[config.mk]
export PLATFORM = ihp-sg13g2
export DESIGN_NAME = rpn_stack_ctrl_flat
export DESIGN_NICKNAME = d
export VERILOG_FILES = /design/src/rtl/rpn_stack_ctrl_pkg.sv /design/src/rtl/rpn_stack_ctrl_if.sv /design/src/rtl/rpn_stack_ctrl_rf.sv /design/src/rtl/rpn_stack_ctrl.sv /design/src/flat_wrapper.sv
export SDC_FILE = /design/constraint.sdc
export NUM_CORES = 1
export LEC_CHECK = 0
export ABC_AREA = 1
export BUFFER_PORTS_ARGS = -buffer_cell sg13g2_buf_4
export CORE_MARGIN = 20
export CORE_UTILIZATION = 25
export DETAILED_ROUTE_END_ITERATION = 7
export PLACE_DENSITY_LB_ADDON = 0.05
export SYNTH_ARGS = -nofsm -noshare
export SYNTH_HDL_FRONTEND = slang
export SYNTH_SLANG_ARGS = --single-unit
[constraint.sdc]
create_clock -name clk -period 1.8 [get_ports clk]
set_input_delay 0.45 -clock clk [delete_from_list [all_inputs] [get_ports clk]]
set_output_delay 0.45 -clock clk [all_outputs]
set_load 0.05 [all_outputs]
[src/rtl/rpn_stack_ctrl_pkg.sv]
// Shared types for the RPN stack sequencer: FSM/undo enums, opcode and flag widths.
package rpn_ctrl_pkg;
    localparam int FLAGS_W = 4;

    typedef enum logic [0:0] {ST_IDLE = 1'b0, ST_EXEC = 1'b1} state_t;
    typedef enum logic [0:0] {UNDO_PUSH = 1'b0, UNDO_EXEC = 1'b1} undo_kind_t;
    typedef logic [1:0] opcode_t;
endpackage

[src/rtl/rpn_stack_ctrl_if.sv]
// Bundle between the stack sequencer (master) and the external combinational ALU (slave).
interface rpn_stack_ctrl_if #(parameter int WIDTH = 16);
    import rpn_ctrl_pkg::*;

    logic [WIDTH-1:0]   alu_a;
    logic [WIDTH-1:0]   alu_b;
    opcode_t            alu_opcode;
    logic [WIDTH-1:0]   alu_result;
    logic [FLAGS_W-1:0] alu_flags;

    modport master (output alu_a, alu_b, alu_opcode, input alu_result, alu_flags);
    modport slave  (input alu_a, alu_b, alu_opcode, output alu_result, alu_flags);
endinterface

[src/rtl/rpn_stack_ctrl_rf.sv]
// DEPTH x WIDTH operand stack storage: one write port, a paired restore port
// (writes rs_addr and rs_addr+1 together) and two combinational read ports.
module rpn_stack_rf #(
    parameter int WIDTH = 16,
    parameter int DEPTH = 4
) (
    input  logic             clk,
    input  logic             reset,
    input  logic             wr_en,
    input  logic [2:0]       wr_addr,
    input  logic [WIDTH-1:0] wr_data,
    input  logic             rs_en,
    input  logic [2:0]       rs_addr,
    input  logic [WIDTH-1:0] rs_lo,
    input  logic [WIDTH-1:0] rs_hi,
    input  logic [2:0]       rd0_addr,
    output logic [WIDTH-1:0] rd0_data,
    input  logic [2:0]       rd1_addr,
    output logic [WIDTH-1:0] rd1_data
);
    logic [WIDTH-1:0] mem [DEPTH];
    logic [2:0]       rs_addr_hi;

    assign rs_addr_hi = rs_addr + 3'd1;

    always_ff @(posedge clk) begin
        for (int i = 0; i < DEPTH; i++) begin
            if (reset)
                mem[i] <= '0;
            else if (rs_en && rs_addr == 3'(i))
                mem[i] <= rs_lo;
            else if (rs_en && rs_addr_hi == 3'(i))
                mem[i] <= rs_hi;
            else if (wr_en && wr_addr == 3'(i))
                mem[i] <= wr_data;
        end
    end

    // Out-of-range addresses (sp below 2 wraps) read as zero.
    always_comb begin
        rd0_data = '0;
        rd1_data = '0;
        for (int i = 0; i < DEPTH; i++) begin
            if (rd0_addr == 3'(i)) rd0_data = mem[i];
            if (rd1_addr == 3'(i)) rd1_data = mem[i];
        end
    end
endmodule

[src/rtl/rpn_stack_ctrl.sv]
// RPN operand-stack sequencer: push/exec/undo commands around an external
// combinational ALU, with a single-level undo snapshot.
module rpn_stack_ctrl
    import rpn_ctrl_pkg::*;
#(
    parameter int WIDTH = 16,
    parameter int DEPTH = 4
) (
    input  logic                 clk,
    input  logic                 reset,
    input  logic                 enter_pulse,
    input  logic                 exec_pulse,
    input  logic                 undo_pulse,
    input  logic [WIDTH-1:0]     data_in,
    rpn_stack_ctrl_if.master     alu,
    output logic [WIDTH-1:0]     to_display,
    output logic [FLAGS_W-1:0]   flags,
    output logic [2:0]           depth,
    output logic                 busy,
    output logic                 err
);
    localparam logic [0:0] S_IDLE  = ST_IDLE;
    localparam logic [0:0] S_EXEC  = ST_EXEC;
    localparam logic [2:0] DEPTH_C = 3'(DEPTH);

    logic [0:0]         state;
    logic [2:0]         sp;
    logic [WIDTH-1:0]   alu_a_q, alu_b_q;
    opcode_t            alu_op_q;
    logic               undo_valid;
    undo_kind_t         undo_kind;
    logic [WIDTH-1:0]   saved_a, saved_b;
    logic [FLAGS_W-1:0] saved_flags;

    logic [WIDTH-1:0]   top_data, below_data;
    logic               idle, do_undo, do_exec, do_push, reject;
    logic               wr_en, rs_en;
    logic [2:0]         wr_addr;
    logic [WIDTH-1:0]   wr_data;

    assign idle = (state == S_IDLE);

    // Undo beats exec beats enter; only the winner is judged for acceptance.
    assign do_undo = idle && undo_pulse && undo_valid;
    assign do_exec = idle && !undo_pulse && exec_pulse && (sp >= 3'd2);
    assign do_push = idle && !undo_pulse && !exec_pulse && enter_pulse && (sp < DEPTH_C);
    assign reject  = idle && ((undo_pulse && !undo_valid) ||
                              (!undo_pulse && exec_pulse && sp < 3'd2) ||
                              (!undo_pulse && !exec_pulse && enter_pulse && sp >= DEPTH_C));

    // The EXEC cycle owns the write port to drop the result into stack[sp-2].
    assign wr_en   = do_push || (state == S_EXEC);
    assign wr_addr = (state == S_EXEC) ? sp - 3'd2 : sp;
    assign wr_data = (state == S_EXEC) ? alu.alu_result : data_in;
    assign rs_en   = do_undo && (undo_kind == UNDO_EXEC);

    rpn_stack_rf #(.WIDTH(WIDTH), .DEPTH(DEPTH)) u_rf (
        .clk      (clk),
        .reset    (reset),
        .wr_en    (wr_en),
        .wr_addr  (wr_addr),
        .wr_data  (wr_data),
        .rs_en    (rs_en),
        .rs_addr  (sp - 3'd1),
        .rs_lo    (saved_a),
        .rs_hi    (saved_b),
        .rd0_addr (sp - 3'd1),
        .rd0_data (top_data),
        .rd1_addr (sp - 3'd2),
        .rd1_data (below_data)
    );

    always_ff @(posedge clk) begin
        if (reset) begin
            state       <= S_IDLE;
            sp          <= '0;
            alu_a_q     <= '0;
            alu_b_q     <= '0;
            alu_op_q    <= '0;
            flags       <= '0;
            err         <= 1'b0;
            undo_valid  <= 1'b0;
            undo_kind   <= UNDO_PUSH;
            saved_a     <= '0;
            saved_b     <= '0;
            saved_flags <= '0;
        end else if (state == S_EXEC) begin
            // Operands are untouched during EXEC, so the read ports still hold the pre-exec pair.
            saved_a     <= below_data;
            saved_b     <= top_data;
            saved_flags <= flags;
            flags       <= alu.alu_flags;
            sp          <= sp - 3'd1;
            undo_kind   <= UNDO_EXEC;
            undo_valid  <= 1'b1;
            state       <= S_IDLE;
        end else begin
            if (reject)
                err <= 1'b1;
            if (do_undo) begin
                err        <= 1'b0;
                undo_valid <= 1'b0;
                if (undo_kind == UNDO_PUSH) begin
                    sp <= sp - 3'd1;
                end else begin
                    sp    <= sp + 3'd1;
                    flags <= saved_flags;
                end
            end
            if (do_exec) begin
                err      <= 1'b0;
                alu_a_q  <= below_data;
                alu_b_q  <= top_data;
                alu_op_q <= data_in[1:0];
                state    <= S_EXEC;
            end
            if (do_push) begin
                err        <= 1'b0;
                sp         <= sp + 3'd1;
                undo_kind  <= UNDO_PUSH;
                undo_valid <= 1'b1;
            end
        end
    end

    assign alu.alu_a      = alu_a_q;
    assign alu.alu_b      = alu_b_q;
    assign alu.alu_opcode = alu_op_q;

    assign to_display = (sp == 3'd0) ? '0 : top_data;
    assign depth      = sp;
    assign busy       = (state == S_EXEC);
endmodule

[src/flat_wrapper.sv]
// flat-port wrapper written by rule: the top's interface ports become plain ports
module rpn_stack_ctrl_flat import rpn_ctrl_pkg::*;
#(
    parameter int WIDTH = 16,
    parameter int DEPTH = 4
)
  (clk, reset, enter_pulse, exec_pulse, undo_pulse, data_in, to_display, flags, depth, busy, err, alu_alu_a, alu_alu_b, alu_alu_opcode, alu_alu_result, alu_alu_flags);
  rpn_stack_ctrl_if #(.WIDTH(WIDTH)) alu_i ();
  input  logic clk;
  input  logic reset;
  input  logic enter_pulse;
  input  logic exec_pulse;
  input  logic undo_pulse;
  input  logic [WIDTH-1:0] data_in;
  output logic [WIDTH-1:0] to_display;
  output logic [FLAGS_W-1:0] flags;
  output logic [2:0] depth;
  output logic busy;
  output logic err;
  output wire logic [$bits(alu_i.alu_a)-1:0] alu_alu_a;
  output wire logic [$bits(alu_i.alu_b)-1:0] alu_alu_b;
  output wire logic [$bits(alu_i.alu_opcode)-1:0] alu_alu_opcode;
  input wire logic [$bits(alu_i.alu_result)-1:0] alu_alu_result;
  input wire logic [$bits(alu_i.alu_flags)-1:0] alu_alu_flags;
  assign alu_alu_a = alu_i.alu_a;
  assign alu_alu_b = alu_i.alu_b;
  assign alu_alu_opcode = alu_i.alu_opcode;
  assign alu_i.alu_result = alu_alu_result;
  assign alu_i.alu_flags = alu_alu_flags;
  rpn_stack_ctrl #(.WIDTH(WIDTH), .DEPTH(DEPTH)) u_core (.clk(clk), .reset(reset), .enter_pulse(enter_pulse), .exec_pulse(exec_pulse), .undo_pulse(undo_pulse), .data_in(data_in), .alu(alu_i), .to_display(to_display), .flags(flags), .depth(depth), .busy(busy), .err(err));
endmodule
[ihp-sg13g2_excerpts/config.mk]
# From ihp-sg13g2/config.mk (excerpt)
# A value set with ?= is a default, which the design's own settings replace.
export DONT_USE_CELLS += \
sg13g2_lgcp_1 \
sg13g2_sighold \
sg13g2_slgcp_1 \
sg13g2_dfrbp_2
export IO_PLACER_V ?= Metal2
export IO_PLACER_H ?= Metal3
export CORE_MARGIN ?= 17.5
export PLACE_DENSITY ?= 0.65
export MIN_ROUTING_LAYER    ?= Metal2
export MAX_ROUTING_LAYER    ?= Metal5
[ihp-sg13g2_excerpts/tech.lef]
# From ihp-sg13g2/lef/sg13g2_tech.lef (excerpt)
LAYER Metal2
  TYPE ROUTING ;
  DIRECTION VERTICAL ;
  PITCH 0.48 ;
  WIDTH 0.20 ;
END Metal2
LAYER Metal3
  TYPE ROUTING ;
  DIRECTION HORIZONTAL ;
  PITCH 0.42 ;
  WIDTH 0.20 ;
END Metal3
LAYER Metal4
  TYPE ROUTING ;
  DIRECTION VERTICAL ;
  PITCH 0.48 ;
  WIDTH 0.20 ;
END Metal4
LAYER Metal5
  TYPE ROUTING ;
  DIRECTION HORIZONTAL ;
  PITCH 0.42 ;
  WIDTH 0.20 ;
END Metal5
# From ihp-sg13g2/lef/sg13g2_stdcell.lef (excerpt)
SITE CoreSite
  CLASS CORE ;
  SIZE 0.48 BY 3.78 ;
END CoreSite
[ihp-sg13g2_excerpts/setRC.tcl]
# From ihp-sg13g2/setRC.tcl (excerpt)
# kohm/um and pF/um, for estimates until the routed wires are extracted.
set_layer_rc -layer Metal2 -resistance 2.53519E-03 -capacitance 1.69121E-04
set_layer_rc -layer Metal3 -resistance 1.54329E-03 -capacitance 1.82832E-04
set_layer_rc -layer Metal4 -resistance 6.31424E-04 -capacitance 1.66454E-04
set_layer_rc -layer Metal5 -resistance 6.84051E-04 -capacitance 8.57431E-05
set_wire_rc -signal -resistance 2.07259E-03 -capacitance 1.73072E-04
set_wire_rc -clock -resistance 2.48603E-03 -capacitance 1.44812E-04
[ihp-sg13g2_excerpts/cells.lib]
/* Excerpt of the cell library that the flow read, with its values unchanged. Cells: for some kinds
   of gate, the type with the most total area after synthesis. It also covers part of the worst
   setup path after synthesis. Delay tables are given for some arcs of that path. The other tables
   are samples, cut to their first index points. Other cells, attributes and tables are omitted. */
/* ihp-sg13g2/lib/sg13g2_stdcell_typ_1p20V_25C.lib */
library (sg13g2_stdcell_typ_1p20V_25C) {
  delay_model : table_lookup;
  capacitive_load_unit (1,pf);
  leakage_power_unit : "1pW";
  time_unit : "1ns";
  voltage_unit : "1V";
  input_threshold_pct_fall : 50;
  input_threshold_pct_rise : 50;
  nom_temperature : 25;
  nom_voltage : 1.2;
  output_threshold_pct_fall : 50;
  output_threshold_pct_rise : 50;
  slew_lower_threshold_pct_fall : 20;
  slew_lower_threshold_pct_rise : 20;
  slew_upper_threshold_pct_fall : 80;
  slew_upper_threshold_pct_rise : 80;
  operating_conditions (sg13g2_stdcell_typ_1p20V_25C) {
    process : 1;
    temperature : 25;
    voltage : 1.2;
  }
  power_lut_template (POWER_7x7ds1) {
    variable_1 : input_transition_time;
    variable_2 : total_output_net_capacitance;
  }
  lu_table_template (TIMING_DELAY_7x7ds1) {
    variable_1 : input_net_transition;
    variable_2 : total_output_net_capacitance;
  }
  power_lut_template (passive_POWER_7x1ds1) {
    variable_1 : input_transition_time;
  }
  cell (sg13g2_dfrbpq_1) {
    area : 48.9888;
    cell_leakage_power : 510.516;
    pin (Q) {
      direction : "output";
      function : "IQ";
      max_capacitance : 0.3;
      timing () {
        related_pin : "CLK";
        timing_sense : non_unate;
        timing_type : rising_edge;
        cell_rise (TIMING_DELAY_7x7ds1) {
          index_1 ("0.0186, 0.0966, 0.174, 0.3294, 0.6408, 1.263, 2.5074");
          index_2 ("0.001, 0.0234, 0.039, 0.0648, 0.108, 0.18, 0.3");
          values ( \
            "0.156312, 0.221556, 0.264872, 0.336742, 0.456284, 0.655461, 0.98727", \
            "0.193883, 0.259702, 0.303134, 0.374646, 0.494267, 0.693571, 1.02603", \
            "0.219552, 0.28525, 0.328671, 0.400172, 0.519756, 0.718981, 1.05283", \
            "0.258003, 0.323679, 0.367198, 0.438686, 0.558207, 0.75734, 1.0894", \
            "0.313349, 0.378983, 0.422406, 0.494019, 0.613563, 0.812697, 1.14462", \
            "0.389671, 0.455303, 0.498808, 0.570266, 0.689911, 0.889149, 1.22102", \
            "0.492522, 0.55849, 0.601935, 0.673454, 0.793027, 0.992345, 1.32417" \
          );
        }
      }
    }
    pin (CLK) {
      direction : "input";
      capacitance : 0.00276968;
      internal_power () {
        rise_power (passive_POWER_7x1ds1) {
          index_1 ("0.0186, 0.0966, 0.174");
          values ( \
            "0.0110468, 0.0106605, 0.0106869" \
          );
        }
      }
    }
    pin (D) {
      direction : "input";
      capacitance : 0.00141962;
    }
    pin (RESET_B) {
      direction : "input";
      capacitance : 0.00508666;
    }
    ff (IQ,IQN) {
      clear : "RESET_B'";
      clocked_on : "CLK";
      next_state : "D";
    }
  }
  cell (sg13g2_inv_1) {
    area : 5.4432;
    pin (Y) {
      direction : "output";
      function : "!(A)";
      max_capacitance : 0.3;
      timing () {
        related_pin : "A";
        timing_sense : negative_unate;
        timing_type : combinational;
        cell_fall (TIMING_DELAY_7x7ds1) {
          index_1 ("0.0186, 0.0966, 0.174, 0.3294, 0.6408, 1.263, 2.5074");
          index_2 ("0.001, 0.0234, 0.039, 0.0648, 0.108, 0.18, 0.3");
          values ( \
            "0.0198838, 0.0721482, 0.106608, 0.163526, 0.258838, 0.417664, 0.68239", \
            "0.0396842, 0.11785, 0.155482, 0.21366, 0.309006, 0.467732, 0.732414", \
            "0.0504068, 0.151895, 0.196172, 0.259858, 0.357974, 0.517016, 0.781368", \
            "0.0639681, 0.20284, 0.259958, 0.33725, 0.447722, 0.613551, 0.87889", \
            "0.0825663, 0.278092, 0.355484, 0.457674, 0.59548, 0.788178, 1.07181", \
            "0.10692, 0.382434, 0.493138, 0.633677, 0.820791, 1.06594, 1.40599", \
            "0.138582, 0.518518, 0.678865, 0.883179, 1.1421, 1.4823, 1.92415" \
          );
        }
      }
    }
    pin (A) {
      direction : "input";
      capacitance : 0.00286745;
    }
  }
  cell (sg13g2_nand2_1) {
    area : 7.2576;
    cell_leakage_power : 81.2456;
    pin (Y) {
      direction : "output";
      function : "!(A*B)";
      max_capacitance : 0.3;
    }
    pin (A) {
      direction : "input";
      capacitance : 0.00288593;
    }
    pin (B) {
      direction : "input";
      capacitance : 0.00297812;
    }
  }
  cell (sg13g2_nor2_1) {
    area : 7.2576;
    cell_leakage_power : 82.9235;
    pin (Y) {
      direction : "output";
      function : "!(A+B)";
      max_capacitance : 0.3;
      internal_power () {
        related_pin : "B";
        rise_power (POWER_7x7ds1) {
          index_1 ("0.0186, 0.0966");
          index_2 ("0.001, 0.0234, 0.039");
          values ( \
            "0.00214703, 0.00254861, 0.00255102", \
            "0.00206685, 0.00230515, 0.00233929" \
          );
        }
      }
    }
    pin (A) {
      direction : "input";
      capacitance : 0.00304068;
    }
    pin (B) {
      direction : "input";
      capacitance : 0.00291906;
    }
  }
  cell (sg13g2_o21ai_1) {
    area : 9.072;
    cell_leakage_power : 126.64;
    pin (Y) {
      direction : "output";
      function : "!((A1+A2)*B1)";
      max_capacitance : 0.3;
    }
    pin (A1) {
      direction : "input";
      capacitance : 0.00337155;
    }
    pin (A2) {
      direction : "input";
      capacitance : 0.0033406;
    }
    pin (B1) {
      direction : "input";
      capacitance : 0.00320963;
    }
  }
}
=== Yosys cells after proc, flatten, opt, wreduce, memory -nomap -nowiden ===
Memory sizes are Yosys's and may differ from the RTL's.
Index checks and enable logic that the tools add are counted.

* Muxes and demuxes: 90
* $lt $le $gt $ge: 4
* $add $sub $neg: 4
* Bitwise gates (word level): 13
* Eq/ne operators: 12
* Reduce and logical (&&, ||, !) cells: 48

{| class="wikitable"
|+ Operators with widths
! operator !! count
|-
| 16-bit 2-to-1 mux || 22
|-
| 1-bit 2-to-1 mux || 60
|-
| 1-bit logical AND || 28
|-
| 3-bit by 2-bit == test with 1-bit output (second input constant) || 8
|-
| 3-bit logical NOT || 5
|-
| 3-bit 2-to-1 mux || 5
|-
| 3-bit by 1-bit == test with 1-bit output (second input constant) || 4
|-
| 4-bit 2-to-1 mux || 3
|-
| 1-bit bitwise OR || 12
|-
| 3-bit by 1-bit adder with 3-bit output (second input constant) || 2
|-
| 2-bit AND reduction || 3
|-
| 2-bit nonzero test || 3
|-
| 4-bit nonzero test || 1
|-
| 3-bit by 2-bit greater-or-equal comparator with 1-bit output (second input constant) || 1
|-
| 3-bit greater-or-equal comparator (second input constant) || 1
|-
| 1-bit logical NOT || 3
|-
| 1-bit logical OR || 3
|-
| 3-bit by 2-bit < comparator with 1-bit output (second input constant) || 1
|-
| 3-bit < comparator (second input constant) || 1
|-
| 3-bit nonzero test || 1
|-
| 3-bit by 1-bit subtractor with 3-bit output (second input constant) || 1
|-
| 3-bit by 2-bit subtractor with 3-bit output (second input constant) || 1
|-
| 2-bit OR reduction || 1
|-
| 1-bit NOT || 1
|}

* RAM bits: 64
* Logic and storage cells: 184
* Bits of input ports: 41
* Bits in registers: 81
* Memories: 1

{| class="wikitable"
|+ Memories
! name !! depth !! width !! rd ports !! clocked after Yosys merged registers in !! write ports !! line !! RTL
|-
| u_core.u_rf.mem || 4 || 16 || 4 || 0 || 4 || rpn_stack_ctrl_rf.sv:21 || <nowiki>logic [WIDTH-1:0] mem [DEPTH];</nowiki>
|}

=== Depth between registers and ports, before layout ===
* Word-level depth: 13
* Gate-level depth with buffers: 12
* Depth with buffers taken out: 9

=== By module ===
From an unflattened synthesis, not the netlist that was laid out.

* Cell total of the unflattened synthesis: 1,109
* Area total of the unflattened synthesis: 15,541.1 um2

{| class="wikitable"
|+ By module, submodules not included
! module !! times used !! area an instance (um2) !! cells each
|-
| rpn_stack_rf || 1 || 8,577.4 || 678
|-
| rpn_stack_ctrl || 1 || 6,963.7 || 431
|}

=== Least setup slack after synthesis ===
No wires, ideal clock.

* Kind: reg2out
* From: register u_core.sp[0] (netlist: u_core.depth[0])
* To: output port to_display[0]
* Stages on the path, launching flop included: 9
* Data required time: 1.350 ns
* Arrival time: 1.234 ns
* Path buffers: 3
* Setup slack: 0.116 ns
* Path through: dfrbpq_1 > buf_4 > inv_4 > nand2_2 > inv_1 > buf_4 > buf_8 > nand2_1 > nand3_1

* Cells in the longest elaborated chain, start to end: 7
* Elaborated cells on any way between the ends: 11
* Classes of those cells: 1 x add/sub; 3 x eq/ne; 5 x mux; 2 x reduce/logical

{| class="wikitable"
|+ RTL lines
! item !! line !! RTL
|-
| from (decl) || rpn_stack_ctrl.sv:27 || <nowiki>logic [2:0] sp;</nowiki>
|-
| from (signal assigned) || rpn_stack_ctrl.sv:93 || <nowiki>sp <= sp - 3'd1;</nowiki>
|-
| from (signal assigned) || rpn_stack_ctrl.sv:104 || <nowiki>sp <= sp - 3'd1;</nowiki>
|-
| from (signal assigned) || rpn_stack_ctrl.sv:106 || <nowiki>sp <= sp + 3'd1;</nowiki>
|-
| 3-bit by 1-bit subtractor with 3-bit output || rpn_stack_ctrl.sv:67 || <nowiki>.rd0_addr (sp - 3'd1),</nowiki>
|-
| 3-bit logical NOT || rpn_stack_ctrl_rf.sv:44 || <nowiki>if (rd0_addr == 3'(i)) rd0_data = mem[i];</nowiki>
|-
| 16-bit 2-to-1 mux (4 in a row) || rpn_stack_ctrl_rf.sv:44 ||
|-
| 16-bit 2-to-1 mux * || rpn_stack_ctrl.sv:130 || <nowiki>assign to_display = (sp == 3'd0) ? '0 : top_data;</nowiki>
|-
| to (decl) || flat_wrapper.sv:15 || <nowiki>output logic [WIDTH-1:0] to_display;</nowiki>
|}

Mark *: on every way between the ends. The rest lies on a longest branch, timed or not.

=== Worst setup path in the final report ===
* From: register u_core.sp[0] (netlist: u_core.depth[0])
* To: output port to_display[5]

The elaborated chain is that of the path after synthesis.

=== Cells and area after synthesis, for the excerpt's cell types ===
{| class="wikitable"
|+ Cells by type
! library cell !! count !! total area (um2)
|-
| dfrbpq_1 || 145 || 7,103.4
|-
| nor2_1 || 222 || 1,611.2
|-
| nand2_1 || 213 || 1,545.9
|-
| o21ai_1 || 124 || 1,124.9
|-
| inv_1 || 82 || 446.3
|-
| other types (23) || 390 || 3,950.9
|-
| all cells || 1,176 || 15,782.6
|}

=== Cell delays on the worst setup path before layout ===
No wires, ideal clock.

* Kind: reg2out
* Launch clock arrival: 0.0000 ns

{| class="wikitable"
|+ Arcs
! library cell !! arc !! edge in and out !! input slew (ns) !! load capacitance (pF) !! cell delay (ns)
|-
| dfrbpq_1 || CLK to Q || rise to rise || 0.0000 || 0.0539 || 0.2972
|-
| buf_4 || A to X || rise to rise || 0.2252 || 0.0383 || 0.1892
|-
| inv_4 || A to Y || rise to fall || 0.0622 || 0.0338 || 0.0507
|-
| nand2_2 || B to Y || fall to rise || 0.0388 || 0.0082 || 0.0420
|-
| inv_1 || A to Y || rise to fall || 0.0337 || 0.0090 || 0.0442
|-
| buf_4 || A to X || fall to fall || 0.0363 || 0.0458 || 0.1021
|-
| buf_8 || A to X || fall to fall || 0.0494 || 0.0286 || 0.0875
|-
| nand2_1 || A to Y || fall to rise || 0.0272 || 0.0031 || 0.0313
|-
| nand3_1 || C to Y || rise to fall || 0.0296 || 0.0557 || 0.3894
|}

* Arrival time: 1.2336 ns
* Data required time: 1.3500 ns
* Setup slack: 0.1164 ns

==> summary.md <==
| Metric | Value |
|---|---|
| FF/Latch Area | 7109 µm² |
| Multi-input logic area | 7187 µm² |
| DP Worst Slack | 96.94 ps |
| # fillers | 4,199 |
| Final setup vio count | 0 |
| Top delay family on crit path | buffers and inverters |
| Final setup margin | 9.556 ps |
| CP bufs+invs | 4 |
| Least-Margin Pin Slew | 332.2 ps |
| Crit. End Element | output port |
| RePlAce Congestion | 0.5024 |
| Period utilisation layout | 0.9947 |
| Final Hold Vio Count | 0 |
| Clock Latency Late Sink | 380 ps |
| Syn_area_per_cell | 13.42 µm² |
| Number of buffers created by CTS | 49 |
| Clock share of power | 0.417 |
| Sequential share of power | 0.491 |
| Pin count of the biggest net entering global routing | 17 |
| Peak supply drop | 11.26 mV |
| Sw Ratio | 0.2002 |
| Synth top area share | 0.4501 |
| Maximum root-to-sink buffer count | 3 |
| Ports | 100 |
| Total Nets Final | 1,620 |
| CP cell instances | nand2_2, nor2_2, buf_8, buf_16, a22oi_1, nand3_1, buf_4, buf_16 |
| CTS H-tree lvls | 5 |
| Hold Crit Class | primary input to flip-flop |
| Die height | 291.3 µm |
| Failing checks | max-fanout violations |
| Dpl hpwl | 39.13 mm |
| Critical Path RT | 1350 ps |
| Data arrival, critical path | 1340 ps |
| Die area | 84,840 µm² |
| Antenna cell count | 0 |
| Startpoint class of the critical path | flip-flop |
| Num tapcells | 0 |
| Relative slew slack | 0.8675 |
| Routed wire length per instance | 31.34 µm |
| Core area | 61,680 µm² |
| Area Overhead vs Synth | 33.28% |
| Cts hold-fix bufs | 0 |
| R2r worst-path depth | 9 |
| RSZ-0062 raised after global routing | true |
| Yosys reg bits | 145 |
| Vias in the first global route | 9,003 |
| Total gr overflow | 0 |
| Clock Skew | 10.12 ps |
| WHS Path Cells | 2 |
| Initial antenna violation count | 0 |
| Int Power | 7494 µW |
| CP dominant cell by count | buf_16 |
| Synth area leaders | dfrbpq_1, nor2_1, nand2_1 |
| GRT Total Usage | 0.07805 |
| Cell taking the most area after synthesis | dfrbpq_1 |
| First-pass GRT wire length | 71.99 mm |
| Pwr Density | 445.6 nW/µm² |
| Kind of critical path | flip-flop to output port |
| CP max stage cell | dfrbpq_2 |
| Clk slew on worst S/H paths | 30 ps |
| Comb pwr share | 0.092 |
| Initial Util | 0.2559 |
| Residual DRC | 0 |
| Pins over their fanout limit | 1 |
| 1st-iter DRT viols | 352 |
| Post-synth cell types | 28 |
| Synthesized cell area | 15,780 µm² |
| Synthesized instance count | 1,176 |
| Net switching power | 1877 µW |
| CTS tree | built |
| Max-cap viol count | 0 |
| Largest stage delay, worst path | 220 ps |
| Fmax | 558.5 MHz |
| Root Driver | buf_8 |
| Drt first pass iters | 4 |
| Synth warnings | 1 |
| Die Width | 291.3 µm |
| Commonest non-fill, non-tap cell in the layout | nor2_1 |
| Final WL | 49.90 mm |
| Crit-path max FO | 8 |
| Proportion of layout cells with a drive suffix above 1 | 0.1621 |
| Commonest non-fill, non-tap cells in the layout | nor2_1, nand2_1, tiehi |
| Clock sinks | 145 |
| Port bufs | 99 |
| Status | complete, but fails checks |
| Pwr Total | 9373 µW |
| Final ANT Viol Nets | 0 |
| Max-slew violations | 0 |
| Routed vias | 8,623 |
| # rows | 65 |
| Leak | 2.636 µW |
| Seq/Total Area, Yosys | 0.4501 |
| CP Depth | 8 |
| Via density per instance | 5.416 |
| Final min period | 1790 ps |
## registers in the layout, summed over array words and instances, names as in the netlist
| name | flops |
|---|---|
| u_core.u_rf.mem | 64 |
| u_core.alu.alu_a | 16 |
| u_core.alu.alu_b | 16 |
| u_core.saved_a | 16 |
| u_core.saved_b | 16 |
| u_core.flags | 4 |
| u_core.saved_flags | 4 |
| u_core.depth | 3 |
| u_core.alu.alu_opcode | 2 |
| u_core.busy | 1 |
| u_core.err | 1 |
| u_core.undo_kind | 1 |
| u_core.undo_valid | 1 |
## logic make-up (layout without fill, tap and decap cells)
group                  count (synthesis)  after routing  share of synthesized area
AO/OA/AOI/OAI                        216            216                     0.1272
other                                  1            145                  0.0004598
XOR/XNOR                               5              5                   0.004598
AND/OR/NAND/NOR                      635            635                     0.3212
flip-flops                           145            145                     0.4501
buffers and inverters                174            446                    0.09645
## path summary, 6_finish.rpt
| check | from | end | slack, ps |
|---|---|---|---|
| setup / recovery | u_core.depth[0] | to_display[5] | 10 |
| hold / removal | reset | u_core.undo_kind | 230 |
| setup reg to reg | u_core.depth[2] | u_core.alu.alu_b[9] | 240 |
| hold reg to reg | u_core.u_rf.mem[1][15] | u_core.u_rf.mem[1][15] | 300 |
## power groups by stage
stage          logic [µW]  registers [µW]  clock network [µW]
6_report              863            4600                3910
3_3_place_gp          814            4640                   0
3_5_place_dp          812            4640                   0
5_1_grt               952            4610                4130
4_1_cts               857            4600                3970
2_1_floorplan         397            4700                   0
## through the flow
stage	util	TNS [ps]	hold slack [ps]	instances	cell area [µm²]
after global routing	0.3411	-1234	189.6	1592	21040
final	0.3411	0	229.5	1592	21040
after global placement	0.3021	0	291.9	1492	18630
after floorplan	-	0	275.4	1320	16830
after CTS	0.3360	-107.0	197.5	1579	20720
after detailed placement	0.3022	0	297.5	1493	18640
## metal layers
metal   wire length [µm]  part of all wire  track usage  vias up
Metal1                 -                 -            -     4619
Metal2             24260              0.49       0.1721     3855
Metal3             24340              0.49       0.1404      149
Metal4              1295             0.026     0.002581        0
Metal5                 0                 0            0        -
## area by class of cell
cell class / count / share of cell area
clock buffer: 49 / 0.07150
clock inverter: 15 / 0.003881
inverter: 88 / 0.02536
multi-input combinational: 856 / 0.3416
sequential: 145 / 0.3379
tie: 145 / 0.05003
timing repair buffer: 294 / 0.1697
## what timing repair did
action                                  CTS  global route
setup buffers                            23            13
endpoints found under the setup margin   16            16
resized for setup                        50            22
pin swaps                                14            20
## synthesized netlist by cell type (all sizes together)
library cell,n
xnor2,3
buf,86
nor2,228
nand2,235
a21oi,68
nor2b,16
nand4,16
nand3b,1
nor3,15
a22oi,24
xor2,2
o21ai,124
tiehi,1
inv,88
nand3,121
nand2b,2
and2,1
dfrbpq,145
Power figures use the tool's default switching activity.
